**src/rtl/mem_arbiter_pkg.sv**
```systemverilog
// Shared encodings for the data-RAM arbiter: response owner, grant id, full byte mask.
// Pure declarations: no latency, no backpressure.
package mem_arbiter_pkg;

   typedef enum logic [1:0] {
      OWN_NONE  = 2'd0,
      OWN_IF    = 2'd1,
      OWN_LS_RD = 2'd2,
      OWN_LS_WR = 2'd3
   } resp_owner_t;

   localparam logic GNT_IF = 1'b0;
   localparam logic GNT_LS = 1'b1;

   localparam logic [3:0] BE_FULL = 4'hF;

endpackage

```
**src/rtl/mem_arbiter_rr_arb2.sv**
```systemverilog
// Two-input round-robin picker; grant is combinational from req and the last winner.
// No backpressure: a lone request always wins, a tie goes to whoever did not win last.
module rr_arb2
   import mem_arbiter_pkg::*;
(
   input  logic       clk,
   input  logic       rst,
   input  logic [1:0] req,
   output logic [1:0] gnt
);

   logic last_grant;

   always_comb begin
      gnt = 2'b00;
      if (req[GNT_IF] && (!req[GNT_LS] || last_grant == GNT_LS)) begin
         gnt[GNT_IF] = 1'b1;
      end else if (req[GNT_LS]) begin
         gnt[GNT_LS] = 1'b1;
      end
   end

   // Reset to LS so instruction fetch wins the first tie.
   always_ff @(posedge clk or negedge rst) begin
      if (!rst) begin
         last_grant <= GNT_LS;
      end else if (|gnt) begin
         last_grant <= gnt[GNT_LS];
      end
   end

endmodule

```
**src/rtl/mem_arbiter.sv**
```systemverilog
// Shares a single-port RAM between fetch and load/store; same-cycle grant, response 1 cycle later.
// Losing requester holds its request until granted; ties alternate so nobody waits more than one cycle.
module mem_arbiter
   import mem_arbiter_pkg::*;
#(
   parameter int ADDR_W = 7,
   parameter int DATA_W = 32,
   parameter int CNT_W  = 16
) (
   input  logic              clk,
   input  logic              rst,
   input  logic              if_req,
   input  logic [ADDR_W-1:0] if_addr,
   input  logic              if_flush,
   output logic              if_gnt,
   output logic              if_rvalid,
   output logic [DATA_W-1:0] if_rdata,
   input  logic              ls_req,
   input  logic              ls_we,
   input  logic [ADDR_W-1:0] ls_addr,
   input  logic [3:0]        ls_be,
   input  logic [DATA_W-1:0] ls_wdata,
   output logic              ls_gnt,
   output logic              ls_rvalid,
   output logic [DATA_W-1:0] ls_rdata,
   output logic              ram_en,
   output logic              ram_wren,
   output logic [3:0]        ram_be,
   output logic [ADDR_W-1:0] ram_addr,
   output logic [DATA_W-1:0] ram_wdata,
   input  logic [DATA_W-1:0] ram_rdata,
   output logic [CNT_W-1:0]  contention_cnt
);

   logic [1:0]  gnt;
   resp_owner_t resp_owner;
   resp_owner_t resp_owner_nxt;

   rr_arb2 u_rr_arb2 (
      .clk (clk),
      .rst (rst),
      .req ({ls_req, if_req}),
      .gnt (gnt)
   );

   assign if_gnt = gnt[GNT_IF];
   assign ls_gnt = gnt[GNT_LS];

   always_comb begin
      ram_en         = 1'b0;
      ram_wren       = 1'b0;
      ram_be         = 4'h0;
      ram_addr       = '0;
      ram_wdata      = '0;
      resp_owner_nxt = OWN_NONE;
      if (if_gnt) begin
         ram_en         = 1'b1;
         ram_be         = BE_FULL;
         ram_addr       = if_addr;
         resp_owner_nxt = OWN_IF;
      end else if (ls_gnt) begin
         ram_en         = 1'b1;
         ram_wren       = ls_we;
         ram_be         = ls_we ? ls_be : BE_FULL;
         ram_addr       = ls_addr;
         ram_wdata      = ls_wdata;
         resp_owner_nxt = ls_we ? OWN_LS_WR : OWN_LS_RD;
      end
   end

   always_ff @(posedge clk or negedge rst) begin
      if (!rst) begin
         resp_owner <= OWN_NONE;
      end else begin
         resp_owner <= resp_owner_nxt;
      end
   end

   // Flush only hides the fetch response; the RAM read already happened.
   assign if_rvalid = (resp_owner == OWN_IF) && !if_flush;
   assign if_rdata  = if_rvalid ? ram_rdata : '0;
   assign ls_rvalid = (resp_owner == OWN_LS_RD) || (resp_owner == OWN_LS_WR);
   assign ls_rdata  = (resp_owner == OWN_LS_RD) ? ram_rdata : '0;

   always_ff @(posedge clk or negedge rst) begin
      if (!rst) begin
         contention_cnt <= '0;
      end else if (if_req && ls_req && (contention_cnt != {CNT_W{1'b1}})) begin
         contention_cnt <= contention_cnt + 1'b1;
      end
   end

endmodule

```
**config.mk**
```make
export PLATFORM = ihp-sg13g2
export DESIGN_NAME = mem_arbiter
export DESIGN_NICKNAME = d
export VERILOG_FILES = /design/src/rtl/mem_arbiter_pkg.sv /design/src/rtl/mem_arbiter_rr_arb2.sv /design/src/rtl/mem_arbiter.sv
export SDC_FILE = /design/constraint.sdc
export NUM_CORES = 1
export LEC_CHECK = 0
export ABC_CLOCK_PERIOD_IN_PS = 1530
export BUFFER_PORTS_ARGS = -buffer_cell sg13g2_buf_2
export CORE_UTILIZATION = 33
export DETAILED_ROUTE_END_ITERATION = 8
export PLACE_DENSITY = 0.74
export SETUP_SLACK_MARGIN = 0.05
export SLEW_MARGIN = 5
export SYNTH_ARGS = -nofsm -noshare
export SYNTH_HDL_FRONTEND = slang
export SYNTH_SLANG_ARGS = --single-unit
```
**constraint.sdc**
```tcl
create_clock -name clk -period 1.53 [get_ports clk]
set_clock_uncertainty 0.05 [all_clocks]
set_input_delay 0.2295 -clock clk [delete_from_list [all_inputs] [get_ports clk]]
set_output_delay 0.2295 -clock clk [all_outputs]
set_load 0.02 [all_outputs]
```
==> results.cfg, run 1 <==
[run_status]
outcome = finished clean

[route]
antenna_left = 0
wl_per_cell_um = 25.7
dr_wl_metal3_um = 5520
vias_per_cell = 4.95
metal2_length_um = 6300
wl_metal4_um = 196
num_vias = 2316
drt_iter0_drc = 140
wirelength_um = 12000
dr.pass1.iters = 4
remaining_drc_errors = 0

[cts]
postCtsSetupBuffers = 0
cts_root_buf = buf_4
numCtsBuffers = 5
worstSkewPairLatency_ns = 0.19
clkTransAtPathRegs_ns = 0.04
clk_path_buf_depth = 2
cts_tree = built
htree_levels = 2
cts_sinks = 19
hold_buffers = 0
ctsResizeCount = 0

[finish]
antennaDiodeCount = 0
instances_no_fill = 468
fin_nets = 557
drive_gt1_share_pct = 48.7
area.growth.synth_to_final_pct = 73.0
sequential_cell_area_um2 = 931
postLayoutCoreUtil_pct = 59.6
multi_input_area_um2 = 1860
fillers = 493

[timing]
grt_setup_unrepaired = no
post-route-period-util_pct = 86.3
period_needed_ns = 1.32
tns_ns = 0
drv_fanout = 0
setup_viol = 0
hold_ws_ns = 0.190
slew_violations = 0
worst_slew_pin_slew_ns = 0.263
final_hold_viol_count = 0
max-slew-margin-rel_pct = 89.5
fmax_mhz = 757

[yosys]
syn_area_um2 = 2920
synth_seq_cells = 19
syn_avg_cell_area_um2 = 12.5
ys_warn_count = 1
synth_cells = 234
yosysSeqAreaShare_pct = 31.8
synth_cell_types = 23
synthesis.nets = 322

[floorplanning]
start_util_pct = 34.4
fp.coreArea_um2 = 8490
num_rows = 24
die_w_um = 129
tapCellCount = 0
num_io_pins = 217
die_area_um2 = 16700
die_y_um = 129

[hold_path]
min_path_type = primary input to async pin

[worst_setup_path]
crit_fanout = 8
required_ns = 1.25
path_class = register to primary output
endpoint = if_rdata[16]
crit_path_start_kind = register
r2r_start = contention_cnt[0]
cp.arrival_ns = 1.04
r2r_cells = 4
startpoint = resp_owner[0]
critPathCaptureType = primary output
r2r_end = contention_cnt[11]
r2r_slack_ns = 0.31

[power]
p_per_area_nw_per_um2 = 347
irDropWorstVdd_v = 0.00740
leakage_nw = 250

[global_route]
grt_pass1_vias = 2247
antenna_found_initial = 0
track_usage_pct = 9.11
grt_first_pass_wirelength_um = 16600
grt-ovfl-total = 0
grt_max_degree = 9

[placement]
gp_congestion = 0.537
hpwl_um = 10800
io_buffer_count = 216
place_inst = 462

[job]
max_cap_viol_count = 0
## final cells by class
| type | instances | share of cell area, % |
|---|---|---|
| clock buffer | 5 | 1.43 |
| timing repair buffer | 243 | 42.6 |
| inverter | 6 | 0.645 |
| clock inverter | 1 | 0.108 |
| sequential | 19 | 18.4 |
| multi-input combinational | 194 | 36.8 |
## cells by family (layout without fill, tap and decap cells)
logic type | count (synthesis) | in the layout | share of synthesized area [%]
buf+inv | 21 | 255 | 4.84
mux | 3 | 3 | 1.86
compound gates | 27 | 27 | 9.00
flops | 19 | 19 | 31.8
simple gates | 161 | 161 | 51.0
xor+xnor | 3 | 3 | 1.49
## state kept, by name, indices dropped and copies added, names as in the netlist
signal and flops:
u_rr_arb2.last_grant 1, resp_owner 2, contention_cnt 16
## layer usage
metal / up-vias / global-route usage (%) / share of wire, %
Metal3: 34 / 14.5 / 46
Metal1: 1235 / - / -
Metal4: 0 / 0 / 1.6
Metal5: - / 0 / 0
Metal2: 1047 / 22.9 / 52
## synthesized netlist by cell type (all sizes together)
master	instances	area, um^2
a21oi	14	127
and3	6	76.2
and2	103	934
xnor2	1	14.5
nand2	22	160
nor2b	1	9.07
a21o	5	63.5
xor2	2	29.0
dfrbpq	19	931
nor2	4	29.0
nor3	2	25.4
o21ai	8	72.6
and4	4	58.1
inv	6	32.7
nand2b	7	63.5
nor4	1	21.8
or2	2	21.8
nand4	6	65.3
nand3	3	27.2
buf	15	109
mux2	3	54.4
## worst max-delay path, cell delays in order (launching register included)
cell and delay [ns]:
dfrbpq_1 0.19, inv_1 0.04, nor3_2 0.19, buf_1 0.20, and2_1 0.13, buf_2 0.10
## worst min path at each step
stage,cells past startpoint,slack [ns],endpoint
2_1_floorplan,2,0.24,u_rr_arb2.last_grant
3_3_place_gp,1,0.23,contention_cnt[12]
3_5_place_dp,1,0.24,contention_cnt[12]
4_1_cts,1,0.19,contention_cnt[5]
5_1_grt,1,0.18,contention_cnt[5]
6_report,1,0.19,contention_cnt[5]
## per-stage QoR
stage               area [um^2]  setup slack (ns)  total power [W]
floorplan                  2920             0.304          0.00120
global placement           4970             0.231          0.00153
detailed placement         4970             0.203          0.00154
CTS                        5050            0.0658          0.00177
global route               5060             0.121          0.00186
finish                     5060             0.209          0.00176
## power breakdown
part	internal (W)	total, W	switching [W]
clock network	0.000122	0.000229	0.000107
registers	0.000799	0.000869	0.0000705
logic	0.000293	0.000659	0.000366
## placed cells by master (no fill, tap or decap)
master	netlist	final
buf_2	0	216
and2_1	103	103
buf_1	15	27
nand2_1	22	22
dfrbpq_1	19	19
a21oi_1	14	14
o21ai_1	8	8
inv_1	6	7
nand2b_1	7	7
nand4_1	6	6
a21o_1	5	5
and3_1	5	5
buf_4	0	5
and4_1	4	4
nor2_1	4	4
nand3_1	3	3
mux2_1	3	3
nor3_2	1	2
or2_2	2	2
xor2_1	2	2
nor2b_2	0	1
nor4_2	1	1
and3_2	1	1
xnor2_1	1	1
(Power assumes the default switching activity.)
==> inputs of run 2 (changes only) <==
Settings changed: CORE_UTILIZATION 33 to 29, PLACE_DENSITY 0.74 to 0.66, TNS_END_PERCENT from default to 10.
==> run 2 against run 1 <==
Against the previous run:
- final cell count is 0.21% lower
- count of clock-buffer cells in the layout stayed put
- core utilization is 8.0 points lower
- via count is 2.3% lower
- critical path depth is 1 higher
- final area hardly changed
- maximum frequency is 4.3% lower
- first-iteration DRC count is 5.0% higher
- clock power hardly changed
- non-clock buffer count is 1 lower
- sequential share of layout area hardly changed
- critical path type unchanged
- largest power group unchanged
- highest routed layer unchanged
==> results.cfg, run 2 (synthesized netlist as in run 1, its figures left out) <==
[power]
combPwrFrac_pct = 37.6
p_sw_share_pct = 30.9
p_int_w = 0.00122
p_per_area_nw_per_um2 = 348
leakage_nw = 331
power.switching_w = 0.000544
p_clk_share_pct = 13.1
seqPwrFrac_pct = 49.3
irDropWorstVdd_v = 0.00412

[worst_setup_path]
crit_buf_inv = 4
critPathCaptureType = primary output
path_class = register to primary output
cp_cell_sequence = inv_1, nor3_1, buf_1, buf_2, and2_1, buf_2
cp_common_cell = buf_2
required_ns = 1.25
cp.arrival_ns = 1.10
slowest_delay_ns = 0.18
crit_path_start_kind = register
crit_family = buffers and inverters
crit_fanout = 8
cpMaxStageDelayCell = dfrbpq_1

[hold_path]
min_path_type = primary input to async pin

[cts]
cts_tree = built
ctsResizeCount = 0
htree_levels = 2
hold_buffers = 0
numCtsBuffers = 5
cts_sinks = 19
clk_path_buf_depth = 2
postCtsSetupBuffers = 0
clkTransAtPathRegs_ns = 0.04
worstSkewPairLatency_ns = 0.19
cts_root_buf = buf_4

[floorplanning]
start_util_pct = 29.8
die_y_um = 135
die_w_um = 135
die_area_um2 = 18300
num_io_pins = 217
tapCellCount = 0
num_rows = 26
fp.coreArea_um2 = 9810

[finish]
area.growth.synth_to_final_pct = 73.1
final_common_cell = buf_2
fin_nets = 556
regMostFlops = contention_cnt
largestRegisters = contention_cnt x16, resp_owner x2, u_rr_arb2.last_grant x1
largest_register_ffs = 16
layout_common_cells = buf_2, and2_1, nand2_1, buf_1, dfrbpq_1
antennaDiodeCount = 0
drive_gt1_share_pct = 49.3
fillers = 599

[timing]
drv_fanout = 0
worst_slew_pin_slew_ns = 0.333
tns_ns = 0
max-slew-margin-rel_pct = 86.7
period_needed_ns = 1.38
fmax_mhz = 724
hold_ws_ns = 0.208
setup_viol = 0
slew_violations = 0
final_hold_viol_count = 0
post-route-period-util_pct = 90.2
grt_setup_unrepaired = yes

[placement]
gp_congestion = 0.559
hpwl_um = 10800
io_buffer_count = 216

[run_status]
outcome = finished clean

[route]
antenna_left = 0
wl_per_cell_um = 25.9
num_vias = 2263
vias_per_cell = 4.85
drt_iter0_drc = 147
remaining_drc_errors = 0
dr.pass1.iters = 4
wirelength_um = 12100
dr.max_layer_used = Metal4
metal2_length_um = 6290
wl_metal4_um = 153
dr_wl_metal3_um = 5670

[global_route]
grt-ovfl-total = 0
antenna_found_initial = 0
grt_pass1_vias = 2326
grt_max_degree = 9
grt_first_pass_wirelength_um = 16700
track_usage_pct = 8.35

[job]
max_cap_viol_count = 0
==> run 2: power groups by stage <==
stage | registers [W] | clock network, W | logic, W
2_1_floorplan | 0.000915 | 0 | 0.000289
4_1_cts | 0.000870 | 0.000238 | 0.000670
5_1_grt | 0.000887 | 0.000260 | 0.000718
3_5_place_dp | 0.000877 | 0 | 0.000668
3_3_place_gp | 0.000876 | 0 | 0.000662
6_report | 0.000868 | 0.000230 | 0.000662
==> run 2: area by class of cell <==
| type | count | area (um^2) | share of cell area [%] |
|---|---|---|---|
| multi-input cells | 194 | 1850 | 36.6 |
| clock buffers | 5 | 72.6 | 1.43 |
| inverters | 6 | 32.7 | 0.645 |
| flip-flops and latches | 19 | 931 | 18.4 |
| clock inverters | 1 | 5.44 | 0.107 |
| repair buffers | 242 | 2170 | 42.9 |
==> run 2: per-stage QoR <==
stage | area [um^2] | utilization [%] | setup WS, ns | std cells | total power, W
finish | 5060 | 51.6 | 0.149 | 467 | 0.00176
global route | 5060 | 51.6 | 0.0388 | 467 | 0.00186
CTS | 5060 | 51.6 | 0.0939 | 467 | 0.00178
detailed placement | 4980 | 50.8 | 0.216 | 461 | 0.00155
global placement | 4980 | 50.8 | 0.222 | 461 | 0.00154
floorplan | 2920 | - | 0.304 | 234 | 0.00120
==> run 2: routing by layer <==
metal	track usage, %	up-vias
Metal5	0	-
Metal4	0	0
Metal3	13.5	20
Metal2	20.7	1008
Metal1	-	1235
==> run 2: worst paths after layout <==
kind	slack (ns)	to	start	cells past startpoint
max	0.15	if_rdata[7]	resp_owner[0]	6
min	0.21	contention_cnt[5]	rst	1
max reg2reg	0.33	contention_cnt[14]	contention_cnt[0]	5
min reg2reg	0.25	contention_cnt[12]	contention_cnt[12]	1
max in group asynchronous	0.93	contention_cnt[11]	rst	2
min in group clk	0.21	u_rr_arb2.last_grant	if_req	3
==> inputs of run 3 (changes only) <==
--- a/config.mk
+++ b/config.mk
@@ -6,9 +6,10 @@
 export NUM_CORES = 1
 export LEC_CHECK = 0
-export ABC_CLOCK_PERIOD_IN_PS = 1530
+export ABC_CLOCK_PERIOD_IN_PS = 1200
 export BUFFER_PORTS_ARGS = -buffer_cell sg13g2_buf_2
 export CORE_UTILIZATION = 29
 export DETAILED_ROUTE_END_ITERATION = 8
-export PLACE_DENSITY = 0.66
+export GPL_TIMING_DRIVEN = 0
+export PLACE_DENSITY = 0.69
 export SETUP_SLACK_MARGIN = 0.05
 export SLEW_MARGIN = 5
==> constraint.sdc (replaced) <==
create_clock -name clk -period 1.2 [get_ports clk]
set_clock_uncertainty 0.05 [all_clocks]
set_input_delay 0.12 -clock clk [delete_from_list [all_inputs] [get_ports clk]]
set_output_delay 0.12 -clock clk [all_outputs]
set_load 0.02 [all_outputs]
==> run 3 against run 2 <==
Against the previous run:
- power grew 44%
- combinational power grew 66%
- first-iteration DRC count increased by 6.8%
- routed wire length rose by 23%
- largest power group unchanged
- worst setup slack got worse by 0.20 ns
- die area unchanged
- critical endpoint is now if_rdata[18]
- final area increased by 22%
- largest cell class unchanged
- via count up 11%
- sequential share of layout area fell by 3.2 points
- worst hold slack worse by 0.12 ns
- final cell count up 3.6%
- the run now ends with setup timing unresolved
==> results.cfg, run 3 (synthesized netlist as in run 1, its figures left out) <==
[cts]
clk_path_buf_depth = 2
cts_sinks = 19
cts_root_buf = buf_4
numCtsBuffers = 5
worstSkewPairLatency_ns = 0.19
hold_buffers = 0
cts_tree = built
clkTransAtPathRegs_ns = 0.04
htree_levels = 2

[floorplanning]
die_area_um2 = 18300
start_util_pct = 29.8
die_y_um = 135
num_rows = 26
num_io_pins = 217
tapCellCount = 0
die_w_um = 135
fp.coreArea_um2 = 9810

[worst_setup_path]
crit_buf_inv = 4
cp.arrival_ns = 1.08
path_class = register to primary output
r2r_start = contention_cnt[0]
r2r_end = contention_cnt[14]
required_ns = 1.03
cp_num_cells = 6
r2r_cells = 5
cpMaxStageDelayCell = dfrbpq_2
slowest_delay_ns = 0.20
crit_path_start_kind = register
cp_common_cell = buf_2
critPathCaptureType = primary output
crit_fanout = 8
crit_family = buffers and inverters
cp_cell_sequence = inv_2, nor3_2, buf_2, buf_8, and2_1, buf_2
r2r_slack_ns = 0.07

[route]
metal2_length_um = 7980
wirelength_um = 14900
num_vias = 2513
drt_iter0_drc = 157
wl_per_cell_um = 30.7
dr.pass1.iters = 4
dr_wl_metal3_um = 6500
remaining_drc_errors = 0
antenna_left = 0
wl_metal4_um = 389
vias_per_cell = 5.19

[global_route]
track_usage_pct = 8.86
grt-ovfl-total = 0
grt_first_pass_wirelength_um = 17900
grt_pass1_vias = 2377
antenna_found_initial = 0
grt_max_degree = 11

[timing]
grt_setup_unrepaired = yes
worst_slew_pin_slew_ns = 0.242
slew_violations = 0
tns_ns = -0.153
hold_ws_ns = 0.0901
final_hold_viol_count = 0
max-slew-margin-rel_pct = 90.3
setup_viol = 8
post-route-period-util_pct = 104
finalWorstSetupSlack_ns = -0.0502
period_needed_ns = 1.25
fmax_mhz = 800
drv_fanout = 0

[power]
power.switching_w = 0.000775
p_sw_share_pct = 30.6
leakage_nw = 306
seqPwrFrac_pct = 44.4
p_int_w = 0.00176
p_clk_share_pct = 12.3
finalPower_w = 0.00253
irDropWorstVdd_v = 0.00694
combPwrFrac_pct = 43.4
p_per_area_nw_per_um2 = 409

[placement]
gp_congestion = 0.549
hpwl_um = 11300
io_buffer_count = 216

[job]
max_cap_viol_count = 0

[finish]
final_common_cell = buf_2
layout_common_cells = buf_2, and2_1, buf_8, nand2_1, a21oi_1
antennaDiodeCount = 0
drive_gt1_share_pct = 56.4
largest_register_ffs = 16
area.growth.synth_to_final_pct = 112
fin_nets = 572
regMostFlops = contention_cnt
largestRegisters = contention_cnt x16, resp_owner x2, u_rr_arb2.last_grant x1

[hold_path]
hold_path_depth = 3
min_from = if_req
min_to = u_rr_arb2.last_grant
min_path_type = primary input to register

[run_status]
violations = setup timing
outcome = complete, but fails checks
==> run 3: changes by cell type in the layout (fill, tap and decap cells not counted), moves of 3 or more <==
| cell | delta |
|---|---|
| buf_2 | -35 |
| and2_2 | +5 |
| buf_4 | +3 |
| and2_1 | -5 |
| buf_1 | -10 |
| dfrbpq_2 | +6 |
| dfrbpq_1 | -6 |
| buf_8 | +57 |
==> run 3: final cells by class <==
class,instances,area (um^2)
fill,484,3620
sequential,19,942
multi-input combinational,194,1880
timing repair buffer,244,3080
buffer,14,167
clock inverter,1,5.44
inverter,6,39.9
clock buffer,6,79.8
==> run 3: worst register-to-register path: stages (launching register included) <==
cell,delay [ns]
dfrbpq_2,0.21
nand4_1,0.18
buf_1,0.13
nor4_2,0.16
nand3_1,0.13
mux2_1,0.15
==> run 3: power groups by stage <==
stage                     sequential, W  clock [W]  combinational (W)
after floorplan                 0.00117          0           0.000368
after global placement          0.00112          0           0.000827
after detailed placement        0.00113          0           0.000856
after CTS                       0.00112   0.000323           0.000925
after global routing            0.00114   0.000348            0.00116
final                           0.00112   0.000311            0.00110
==> run 3: metrics by stage <==
step                      cells  setup slack [ns]  utilization, %  cell area (um^2)
final                       484           -0.0502            63.1              6190
after global routing        484            -0.112            63.1              6190
after CTS                   478          0.000936            54.7              5370
after detailed placement    466            -0.204            51.0              5000
after global placement      450            -0.116            49.8              4890
after floorplan             234            0.0436               -              2930
==> run 3: how the worst max path moves through the flow <==
| stage | startpoint | to | slack, ns |
|---|---|---|---|
| CTS | resp_owner[0] | if_rdata[23] | 0.0009 |
| floorplan | contention_cnt[0] | contention_cnt[11] | 0.04 |
| global route | resp_owner[0] | if_rdata[18] | -0.11 |
| global placement | if_req | contention_cnt[11] | -0.12 |
| finish | resp_owner[0] | if_rdata[18] | -0.05 |
| detailed placement | ls_req | ram_wdata[28] | -0.20 |
==> run 3: routing by layer <==
layer	vias up	GRT usage (%)	part of all wire, %
Metal1	1272	-	-
Metal2	1169	22.1	54
Metal3	70	14.2	44
Metal4	2	0	2.6
Metal5	-	0	0.013
==> run 3: what timing repair did <==
action	in CTS	in global routing
setup endpoints to repair	103	100
setup buffers	6	5
gates resized for setup	44	76
pin swaps	8	34
